==> src/rtl/serial_adder.sv <==
// serial_adder: bit-serial unsigned adder with a start/done handshake.
//
// One full-adder cell plus a carry flip-flop process the operands LSB first,
// one bit per clock. The sum bits are collected in a result shift register.
// The modulo-2^WIDTH sum and the carry-out are then presented on registered
// outputs.
//
// Parameters:
//   WIDTH  operand/result width in bits (>= 2)
//
// Ports:
//   clk    rising-edge clock
//   reset  synchronous, active-high reset
//   start  request an addition (only looked at in IDLE)
//   a, b   operands, captured on the edge that accepts start
//   out    (a+b) mod 2^WIDTH, updated on the final RUN edge
//   cout   carry out of the MSB, updated with out
//   busy   high while the serial addition is running
//   done   one-cycle pulse when out/cout have just been updated
module serial_adder #(
  parameter int WIDTH = 4
) (
  input  logic             clk,
  input  logic             reset,
  input  logic             start,
  input  logic [WIDTH-1:0] a,
  input  logic [WIDTH-1:0] b,
  output logic [WIDTH-1:0] out,
  output logic             cout,
  output logic             busy,
  output logic             done
);

  localparam int CW = (WIDTH > 2) ? $clog2(WIDTH) : 1;
  localparam logic [CW-1:0] LAST = CW'(WIDTH - 1);

  typedef enum logic [1:0] {
    IDLE = 2'd0,
    RUN  = 2'd1,
    DONE = 2'd2
  } state_t;

  state_t state, state_next;

  logic [WIDTH-1:0] sa, sb, res, res_next;
  logic             c, c_next, s, last;
  logic [CW-1:0]    cnt;

  function automatic logic fa_sum(input logic x, input logic y, input logic ci);
    return x ^ y ^ ci;
  endfunction

  function automatic logic fa_carry(input logic x, input logic y, input logic ci);
    return (x & y) | (x & ci) | (y & ci);
  endfunction

  assign s      = fa_sum(sa[0], sb[0], c);
  assign c_next = fa_carry(sa[0], sb[0], c);
  assign last   = (cnt == LAST);

  // New sum bit enters at the MSB; after WIDTH shifts bit 0 holds the LSB.
  assign res_next = (res >> 1) | (WIDTH'(s) << (WIDTH - 1));

  always_ff @(posedge clk) begin
    if (reset) state <= IDLE;
    else       state <= state_next;
  end

  always_comb begin
    state_next = state;
    case (state)
      IDLE:    if (start) state_next = RUN;
      RUN:     if (last)  state_next = DONE;
      DONE:    state_next = IDLE;
      default: state_next = IDLE;
    endcase
  end

  assign busy = (state == RUN);
  assign done = (state == DONE);

  // Control and visible result: cleared by reset. out/cout hold until the
  // final RUN edge of the next operation.
  always_ff @(posedge clk) begin
    if (reset) begin
      c    <= 1'b0;
      cnt  <= '0;
      out  <= '0;
      cout <= 1'b0;
    end else begin
      case (state)
        IDLE: begin
          if (start) begin
            c   <= 1'b0;
            cnt <= '0;
          end
        end
        RUN: begin
          c <= c_next;
          if (last) begin
            out  <= res_next;
            cout <= c_next;
          end else begin
            cnt <= cnt + CW'(1);
          end
        end
        default: ;
      endcase
    end
  end

  // Operand and partial-sum shift registers: pure datapath, no reset needed
  // because they are always reloaded on an accepted start.
  always_ff @(posedge clk) begin
    if (state == IDLE && start) begin
      sa  <= a;
      sb  <= b;
      res <= '0;
    end else if (state == RUN) begin
      sa  <= sa >> 1;
      sb  <= sb >> 1;
      res <= res_next;
    end
  end

endmodule

==> config.mk <==
export PLATFORM = asap7
export DESIGN_NAME = serial_adder
export DESIGN_NICKNAME = d
export VERILOG_FILES = /design/src/rtl/serial_adder.sv
export SDC_FILE = /design/constraint.sdc
export NUM_CORES = 1
export LEC_CHECK = 0
export BUFFER_PORTS_ARGS = -buffer_cell BUFx2_ASAP7_75t_R
export CORE_MARGIN = 1.2
export CORE_UTILIZATION = 35
export CORNER = BC
export CTS_BUF_LIST = BUFx2_ASAP7_75t_R
export DETAILED_ROUTE_END_ITERATION = 10
export PLACE_DENSITY = 0.61
export SLEW_MARGIN = 30
export SYNTH_ARGS = -nofsm -noshare
export SYNTH_HDL_FRONTEND = slang
export SYNTH_SLANG_ARGS = --single-unit
==> constraint.sdc <==
# times in ps, capacitances in fF
create_clock -name clk -period 150 [get_ports clk]
set_input_delay 15 -clock clk [delete_from_list [all_inputs] [get_ports clk]]
set_output_delay 15 -clock clk [all_outputs]
set_load 0.5 [all_outputs]
Word level (Yosys, flattened, before mapping)
Index checks and enable logic that the tools add are counted.

storage, ports and cells
  flip-flop bits (word level) = 22
  input bits = 11
  output and inout port bits = 7
  logic and storage cells = 43

cells by class
  add/subtract/negate cells = 1
  equality and inequality tests = 6
  muxes and demuxes = 12
  bitwise logic cells = 8
  reduce and logical (&&, ||, !) cells = 8

operator list
  cell                                                 count
  2-to-1 mux 4 bit                                     4
  2-to-1 mux 2 bit                                     4
  one-hot mux 2 bit (2 select lines)                   2
  AND reduction 2 bit                                  3
  equality test 2 bit, second input constant           2
  != test 2 bit, second input constant                 2
  OR 3 x 4 -> 4 bit                                    1
  nonzero test 2 bit                                   2
  bitwise AND 1 bit                                    3
  AND reduction 3 bit                                  1
  adder 2 x 1 -> 2 bit, second input constant          1
  equality test 2 x 1 -> 1 bit, second input constant  1
  zero test 2 bit                                      1
  != test 2 x 1 -> 1 bit, second input constant        1
  OR 1 bit                                             2
  one-hot mux 1 bit (2 select lines)                   1
  XOR 1 bit                                            2
  logical AND 1 bit                                    1
  2-to-1 mux 1 bit                                     1

Depth between registers and ports, before layout
Gate-level depths: netlist of run 1.

  word-level depth = 4
  depth in mapped cells = 5
  depth with buffers taken out = 4

Least setup slack after synthesis of run 1
OpenSTA, ideal clock, no wires.

  path type = register -> register
  start point = register sa[0]
  end point = register out[3]
  library setup time = 12.4 ps
  arrival time = 127.5 ps
  data required time = 137.6 ps
  setup slack = 10.1 ps
  stages on the path, launching flop included = 5
  path buffers = 0
  clock period less this slack = 139.9 ps
  path through = DFFHQNx1 > INVx1 > FAx1 > AND4x2 > AOI211x1

between the ends
  word-level cells in the longest chain between the ends = 3

RTL lines
  element                 line  text
  from (decl)             45    logic [WIDTH-1:0] sa, sb, res, res_next;
  from (signal assigned)  120   sa <= sa >> 1;
  XOR 1 bit (2 in a row)  50    return x ^ y ^ ci;
  OR 3 x 4 -> 4 bit       62    assign res_next = (res >> 1) | (WIDTH'(s) << (WIDTH - 1));
  to (signal assigned)    101   out <= res_next;
  to (decl)               28    output logic [WIDTH-1:0] out,

No other way between the ends.
A chain may end at the register's enable or synchronous reset.

Final worst setup path of run 1
  start point = register state[1]
  end point = output done

between the ends
  word-level cells in the longest chain between the ends = 1

RTL lines
  element                 line  text
  from (decl)             43    state_t state, state_next;
  from (signal assigned)  66    else state <= state_next;
  equality test 2 bit     80    assign done = (state == DONE);
  to (decl)               31    output logic done

No other way between the ends.

==> flow_summary.json, run 1 <==
{
  "diodes": 0,
  "vias": 958,
  "initial_core_util_pct": 37.6,
  "die_y_um": 8.69,
  "slowest_delay_ps": 50,
  "finalPower_uw": 430,
  "yosysMostFrequentCell": "DFFHQNx1",
  "start_kind": "flop",
  "core_um2": 36.9,
  "seqCellArea_um2": 6.14,
  "finalInstanceArea_um2": 18.0,
  "synthDominantCellAreaShare_pct": 44.2,
  "cap_violations": 0,
  "track_usage_pct": 4.15,
  "crit_chain": "BUFx6f, INVx4, AND2x4, BUFx6f",
  "slowest_stage": "DFFHQNx2",
  "hp-class": "in -> reg",
  "ys_seq_elements": 21,
  "synth_common_cells": "DFFHQNx1, INVx1, AND4x2, AOI211x1",
  "cts_tree": "built",
  "placementRows": 22,
  "cts_buffers": 3,
  "fin_cells": 176,
  "nets": 145,
  "place_area_um2": 16.3,
  "rsz0062_at_grt": "yes",
  "ys_warn_count": 1,
  "totalWireLength_um": 247,
  "worst_setup_path_end_kind": "primary output",
  "synth_cell_type_count": 26,
  "nFillCells": 181,
  "drt_first_pass_iters": 2,
  "min_period_ps": 147,
  "synth_area_per_cell_um2": 0.140,
  "drcViolationCount": 0,
  "gr-total-overflow": 0,
  "cts_buffer_depth": 2,
  "grt_max_degree": 13,
  "slew_headroom_pct": 83.3,
  "ctsHtreeMaxLevel": 1,
  "r2r_cells": 4,
  "drt-initial-drc-count": 18,
  "avgRoutedWirePerCell_um": 1.40,
  "path_clk_slew_ps": 27,
  "worst_slack_ps": 3.26,
  "pre_cts_ws_ps": 2.78,
  "die_w_um": 8.69,
  "grt_pass1_vias": 975,
  "drive_above_1_share_pct": 43.2,
  "root_buffer": "BUFx2",
  "irDropWorstVdd_mv": 6.36,
  "tns_ps": 0,
  "setup_viol": 0,
  "multi_input_area_um2": 6.18,
  "required_ps": 135,
  "p_leak_nw": 10.7,
  "netlist_instances": 99,
  "io_buffers": 17,
  "yosysSeqAreaShare_pct": 44.2,
  "ant_nets": 0,
  "synth_nets": 111,
  "clk_latency_ps": 35,
  "finalHoldViolCount": 0,
  "fmax_mhz": 6810,
  "placed_cells": 160,
  "tightest_slew_ps": 53.4,
  "async_flop_share_pct": 0,
  "slew_viol_final": 0,
  "die_area_um2": 75.6,
  "cp_common_cell": "BUFx6f",
  "hpwlAfterDp_um": 185,
  "outcome": "finished, final reports clean",
  "cp.arrival_ps": 132,
  "yosys-top-cells-area": "DFFHQNx1, AOI211x1, INVx1",
  "vias_per_cell": 5.44,
  "place_congestion": 0.469,
  "skew_ps": 3.27,
  "period_share_pct": 97.8,
  "hold_slack_ps": 5.14,
  "p_per_area_nw_per_um2": 23900,
  "netlist_area_um2": 13.9,
  "synth_top_area_cell": "DFFHQNx1",
  "cts_sinks": 21,
  "critPathKind": "reg -> out",
  "ys.flop_type": "DFFHQNx1",
  "final_util_pct": 48.9,
  "cp_max_fo": 2,
  "area_growth_pct": 30.1,
  "worstHoldPathCells": 3,
  "grt_pass1_wl_um": 405,
  "ios": 18
}
-- critical path: cells and delay by family, from the launching register on --
kind | cells | cell delay (ps)
buffers and inverters | 3 | 32
DFF | 1 | 50
and+or+nand+nor | 1 | 13
-- metal layers --
metal / GRT usage (%) / wire (µm) / vias to the layer above
M7: 0 / 0 / -
M6: 0 / 0 / 0
M5: 3.07 / 17 / 0
M4: 0.912 / 9 / 16
M3: 8.30 / 127 / 34
M2: 8.02 / 93 / 503
M1: - / - / 405
-- cells by family after synthesis --
logic type / count (synthesis) / share of synthesized area, %
buffers and inverters: 28 / 12.1
AOI/OAI and AO/OA: 26 / 26.0
and+or+nand+nor: 23 / 16.3
DFF: 21 / 44.2
adders and majority gates: 1 / 1.47
-- power breakdown --
part / internal (mW) / total [mW] / switching (mW)
Clock: 0.0296 / 0.0954 / 0.0659
Combinational: 0.0441 / 0.0859 / 0.0418
Sequential: 0.236 / 0.249 / 0.0135
Total: 0.309 / 0.430 / 0.121
-- worst paths after layout --
path,start,endpoint,slack (ps)
setup / recovery,state[1],done,3
hold / removal,b[3],sb[3],5
setup reg to reg,state[1],cnt[0],7
hold reg to reg,res[1],res[1],37
-- what timing repair did --
| action | in CTS | in global routing |
|---|---|---|
| resized for setup | 7 | 7 |
| hold buffers | 3 | 0 |
| setup buffers | 6 | 4 |
| setup endpoints to repair | 2 | 4 |
| endpoints found under the hold margin | 7 | 0 |
| pin swaps | 2 | 2 |
-- sequential cells by signal (all words and copies together) (netlist names) --
register and cells:
c 1, sa 4, res 3, cout 1, out 4, sb 4, state 2, cnt 2
-- cell usage in the layout (no fill, tap or decap) --
| cell type | instances |
|---|---|
| BUFx2 | 21 |
| DFFHQNx1 | 20 |
| INVx1 | 18 |
| BUFx3 | 14 |
| AND4x2 | 5 |
| AOI211x1 | 5 |
| NOR2x1 | 4 |
| AO32x1 | 4 |
| BUFx6f | 4 |
| AND4x1 | 3 |
| AOI221x1 | 3 |
| AND3x1 | 3 |
| AO21x1 | 3 |
| AO22x1 | 3 |
| OAI22x1 | 3 |
| INVx4 | 2 |
| AND2x4 | 2 |
| OAI21x1 | 2 |
| OR2x2 | 2 |
| OR3x1 | 2 |
| OA21x2 | 2 |
| NAND2x2 | 1 |
| INVx3 | 1 |
| NAND2x1 | 1 |
| OA211x2 | 1 |
| FAx1 | 1 |
| INVx2 | 1 |
| DFFHQNx2 | 1 |
-- area by class of cell --
class                           count  area share, %
Multi-Input combinational cell     50           34.3
Sequential cell                    21           34.0
Timing Repair Buffer               36           17.3
Tap cell                           44           7.11
Inverter                           21           5.74
Clock buffer                        3           1.21
Clock inverter                      1          0.323
Power figures use the tool's default switching activity.
==> run 2, diff against run 1 <==
==> constraint.sdc (replaced) <==
# times in ps, capacitances in fF
create_clock -name clk -period 140 [get_ports clk]
set_input_delay 14 -clock clk [delete_from_list [all_inputs] [get_ports clk]]
set_output_delay 14 -clock clk [all_outputs]
set_load 0.5 [all_outputs]
==> flow_summary.json, run 2 (synthesis gave the netlist of run 1 again) <==
{
  "hpwlAfterDp_um": 173,
  "cts_buffers": 3,
  "cts_buffer_depth": 2,
  "hold_slack_ps": 3.72,
  "clk_latency_ps": 35,
  "gr-total-overflow": 0,
  "wl_m2_um": 102,
  "fmax_mhz": 6920,
  "critPathKind": "reg -> out",
  "slew_viol_final": 0,
  "cts_sinks": 21,
  "wl_m4_um": 12,
  "avgRoutedWirePerCell_um": 1.40,
  "tns_ps": -4.43,
  "slew_headroom_pct": 87.4,
  "worst_slack_ps": -4.43,
  "drive_above_1_share_pct": 43.7,
  "tightest_slew_ps": 40.2,
  "final_cell_mix": "DFFHQNx1, BUFx2, INVx1, BUFx3",
  "die_area_um2": 75.6,
  "initial_core_util_pct": 37.6,
  "drcViolationCount": 0,
  "worstHoldPathCells": 3,
  "place_area_um2": 16.5,
  "vias": 991,
  "area_growth_pct": 30.3,
  "placed_cells": 162,
  "drt-initial-drc-count": 37,
  "io_buffers": 17,
  "routed-wl-m3_um": 118,
  "cp_max_fo": 2,
  "finalInstanceArea_um2": 18.1,
  "die_y_um": 8.69,
  "outcome": "finished with violations",
  "violations": "negative setup slack",
  "final_util_pct": 49.0,
  "core_um2": 36.9,
  "fin_cells": 179,
  "placementRows": 22,
  "worst_setup_path_end_kind": "primary output",
  "die_w_um": 8.69,
  "crit_start": "state[1]",
  "skew_ps": 3.32,
  "ant_nets": 0,
  "r2r_cells": 5,
  "cap_violations": 0,
  "grt_pass1_wl_um": 405,
  "root_buffer": "BUFx2",
  "irDropWorstVdd_mv": 6.28,
  "finalHoldViolCount": 0,
  "track_usage_pct": 4.24,
  "diodes": 0,
  "hp-class": "in -> reg",
  "totalWireLength_um": 250,
  "grt_pass1_vias": 979,
  "setup_viol": 1,
  "drt_first_pass_iters": 2,
  "start_kind": "flop",
  "rsz0062_at_grt": "yes",
  "p_per_area_nw_per_um2": 25900,
  "ctsHtreeMaxLevel": 1,
  "pre_cts_ws_ps": 1.58,
  "path_clk_slew_ps": 28,
  "ios": 18,
  "cp.arrival_ps": 130,
  "cts_tree": "built",
  "place_congestion": 0.469,
  "period_share_pct": 103,
  "finalPower_uw": 468,
  "nets": 148,
  "r2r-start": "state[0]",
  "min_from": "b[3]",
  "min_period_ps": 144,
  "p_leak_nw": 10.3,
  "required_ps": 126,
  "vias_per_cell": 5.54,
  "reg.largest.list": "out (4), sa (4), sb (4)",
  "grt_max_degree": 13
}
## run 2: worst max-delay path, cell delays in order, from the launching register on
cell,delay (ps)
DFFHQNx1,46
BUFx3,17
INVx2,5
AND2x2,14
BUFx3,12
## run 2: final cells by class
cell class	count	area [µm²]
clock inverter	1	0.0583
multi-input combinational	51	6.20
clock buffer	3	0.219
inverter	21	1.01
timing repair buffer	38	3.18
sequential	21	6.12
tap	44	1.28
fill	200	18.8
## run 2: repair_timing
action                     in CTS  in global routing
setup buffers                   7                  2
hold endpoints to repair        8                  0
pin swaps                       1                  4
resized for setup               8                  0
cloned                          0                  1
hold buffers                    3                  0
setup endpoints to repair       2                 11
## run 2: metal layers
metal | vias up | global-route usage, % | part of all wire [%]
M1 | 413 | - | -
M2 | 528 | 8.73 | 41
M3 | 34 | 7.93 | 47
M4 | 16 | 1.02 | 4.8
M5 | 0 | 3.18 | 6.4
M6 | 0 | 0 | 0
M7 | - | 0 | 0
## run 2: worst paths after layout
kind                            endpoint  slack [ps]
worst max-delay path                done          -4
worst min-delay path               sb[3]           4
worst max register to register     sb[0]           1
worst min register to register    res[1]          37
## run 2: power breakdown
group          internal, mW  switching [mW]
Combinational        0.0521          0.0453
Clock                0.0317          0.0723
Sequential            0.252          0.0145
==> run 3, diff against run 2 <==
--- a/config.mk
+++ b/config.mk
@@ -5,7 +5,8 @@
 export SDC_FILE = /design/constraint.sdc
 export NUM_CORES = 1
 export LEC_CHECK = 0
-export BUFFER_PORTS_ARGS = -buffer_cell BUFx2_ASAP7_75t_R
+export BUFFER_PORTS_ARGS = -buffer_cell BUFx4_ASAP7_75t_R
+export CORE_ASPECT_RATIO = 1.4
 export CORE_MARGIN = 1.2
 export CORE_UTILIZATION = 35
 export CORNER = BC
==> flow_summary.json, run 3 (synthesis gave the netlist of run 1 again) <==
{
  "drcViolationCount": 0,
  "slew_headroom_pct": 86.2,
  "m4_usage_pct": 1.32,
  "drt_first_pass_iters": 2,
  "area_growth_pct": 36.8,
  "slew_viol_final": 0,
  "root_buffer": "BUFx2",
  "crit_start": "state[0]",
  "cts_tree": "built",
  "diodes": 0,
  "initial_core_util_pct": 36.3,
  "io_buffers": 17,
  "drt-initial-drc-count": 32,
  "switching_share_pct": 27.2,
  "clk_latency_ps": 34,
  "fmax_mhz": 7040,
  "intPower_uw": 346,
  "place_area_um2": 17.3,
  "path_clk_slew_ps": 26,
  "tightest_slew_ps": 44.2,
  "start_kind": "flop",
  "ctsHtreeMaxLevel": 1,
  "hp-class": "in -> reg",
  "cts_buffers": 3,
  "vias": 979,
  "critPathKind": "reg -> out",
  "skew_ps": 2.71,
  "die_area_um2": 76.0,
  "wl_m4_um": 14,
  "final_cell_mix": "DFFHQNx1, INVx1, BUFx4, BUFx3, BUFx2",
  "p_per_area_nw_per_um2": 25100,
  "outcome": "finished with violations",
  "nets": 147,
  "vias_per_cell": 5.21,
  "cp_max_fo": 4,
  "cts_buffer_depth": 2,
  "m2_usage_pct": 8.33,
  "totalWireLength_um": 256,
  "violations": "negative setup slack",
  "avgRoutedWirePerCell_um": 1.36,
  "seqCellArea_um2": 6.12,
  "min_period_ps": 142,
  "layout_commonest_cell": "DFFHQNx1",
  "tns_ps": -3.39,
  "track_usage_pct": 4.35,
  "rsz0062_at_grt": "yes",
  "finalHoldViolCount": 0,
  "die_y_um": 9.85,
  "power_frac_comb_pct": 21.3,
  "r2r-start": "state[0]",
  "place_congestion": 0.447,
  "cp.arrival_ps": 128,
  "ios": 18,
  "min_from": "reset",
  "p_leak_nw": 11.2,
  "sequentialPowerShare_pct": 56.2,
  "busiest_layer": "M3",
  "worst_slack_ps": -2.13,
  "ant_nets": 0,
  "clkPwrFrac_pct": 22.5,
  "cts_sinks": 21,
  "cap_violations": 0,
  "reg.largest.list": "out (4), sa (4), sb (4)",
  "core_um2": 38.2,
  "drive_above_1_share_pct": 44.0,
  "period_share_pct": 102,
  "nFillCells": 194,
  "gr-total-overflow": 0,
  "irDropWorstVdd_mv": 8.98,
  "setup_viol": 3,
  "p_switching_uw": 129,
  "grt_pass1_wl_um": 426,
  "required_ps": 126,
  "hpwlAfterDp_um": 191,
  "placementRows": 27,
  "grt_max_degree": 12,
  "wl_m2_um": 91,
  "routed-wl-m3_um": 134,
  "grt_use_m3_pct": 9.03,
  "die_w_um": 7.72,
  "grt_pass1_vias": 1053,
  "worst_setup_path_end_kind": "primary output",
  "multi_input_area_um2": 6.30,
  "finalInstanceArea_um2": 19.0
}
-- run 3: stage by stage --
step                worst slack, ps  cells  util, %  hold slack [ps]  power [mW]
floorplan                    0.0977     99        -             19.2       0.337
global placement               3.90    172     45.2             34.7       0.364
detailed placement             1.47    172     45.2             34.4       0.365
CTS                           -2.35    186     48.8             6.79       0.473
global route                  -7.29    188     49.7             6.15       0.490
finish                        -2.13    188     49.7             6.93       0.475
-- run 3: worst paths after layout --
check	end	slack, ps	cells past startpoint
setup / recovery	done	-2	3
hold / removal	cout	7	3
setup reg to reg	sb[0]	-1	5
hold reg to reg	res[1]	37	1
-- run 3: repair_timing --
item / in CTS / in global routing
hold buffers: 3 / 0
resized for setup: 8 / 5
hold endpoints to repair: 8 / 0
gates cloned: 0 / 1
endpoints found under the setup margin: 2 / 12
pin swaps: 1 / 5
setup buffers: 7 / 1
-- run 3: cell type report --
class,instances,area share [%]
multi-input combinational,51,33.2
sequential,21,32.3
timing repair buffer,37,19.2
tap,54,8.30
inverter,21,5.46
clock buffer,4,1.54
-- run 3: per-layer routing --
| metal | share of wire, % | up-vias |
|---|---|---|
| M1 | - | 411 |
| M7 | 0 | - |
| M6 | 0 | 0 |
| M5 | 5.9 | 0 |
| M4 | 5.5 | 16 |
| M3 | 52 | 41 |
| M2 | 36 | 511 |
-- run 3: critical path, cell delays in order (launching register included) --
cell and delay (ps):
DFFHQNx1 50, BUFx6f 19, AND2x4 13, BUFx6f 11
-- run 3: power by group through the flow --
stage	combinational, mW	clock (mW)	sequential (mW)
global route	0.107	0.115	0.269
global placement	0.0885	0	0.275
floorplan	0.0610	0	0.276
CTS	0.0986	0.108	0.267
finish	0.101	0.107	0.267
detailed placement	0.0894	0	0.275
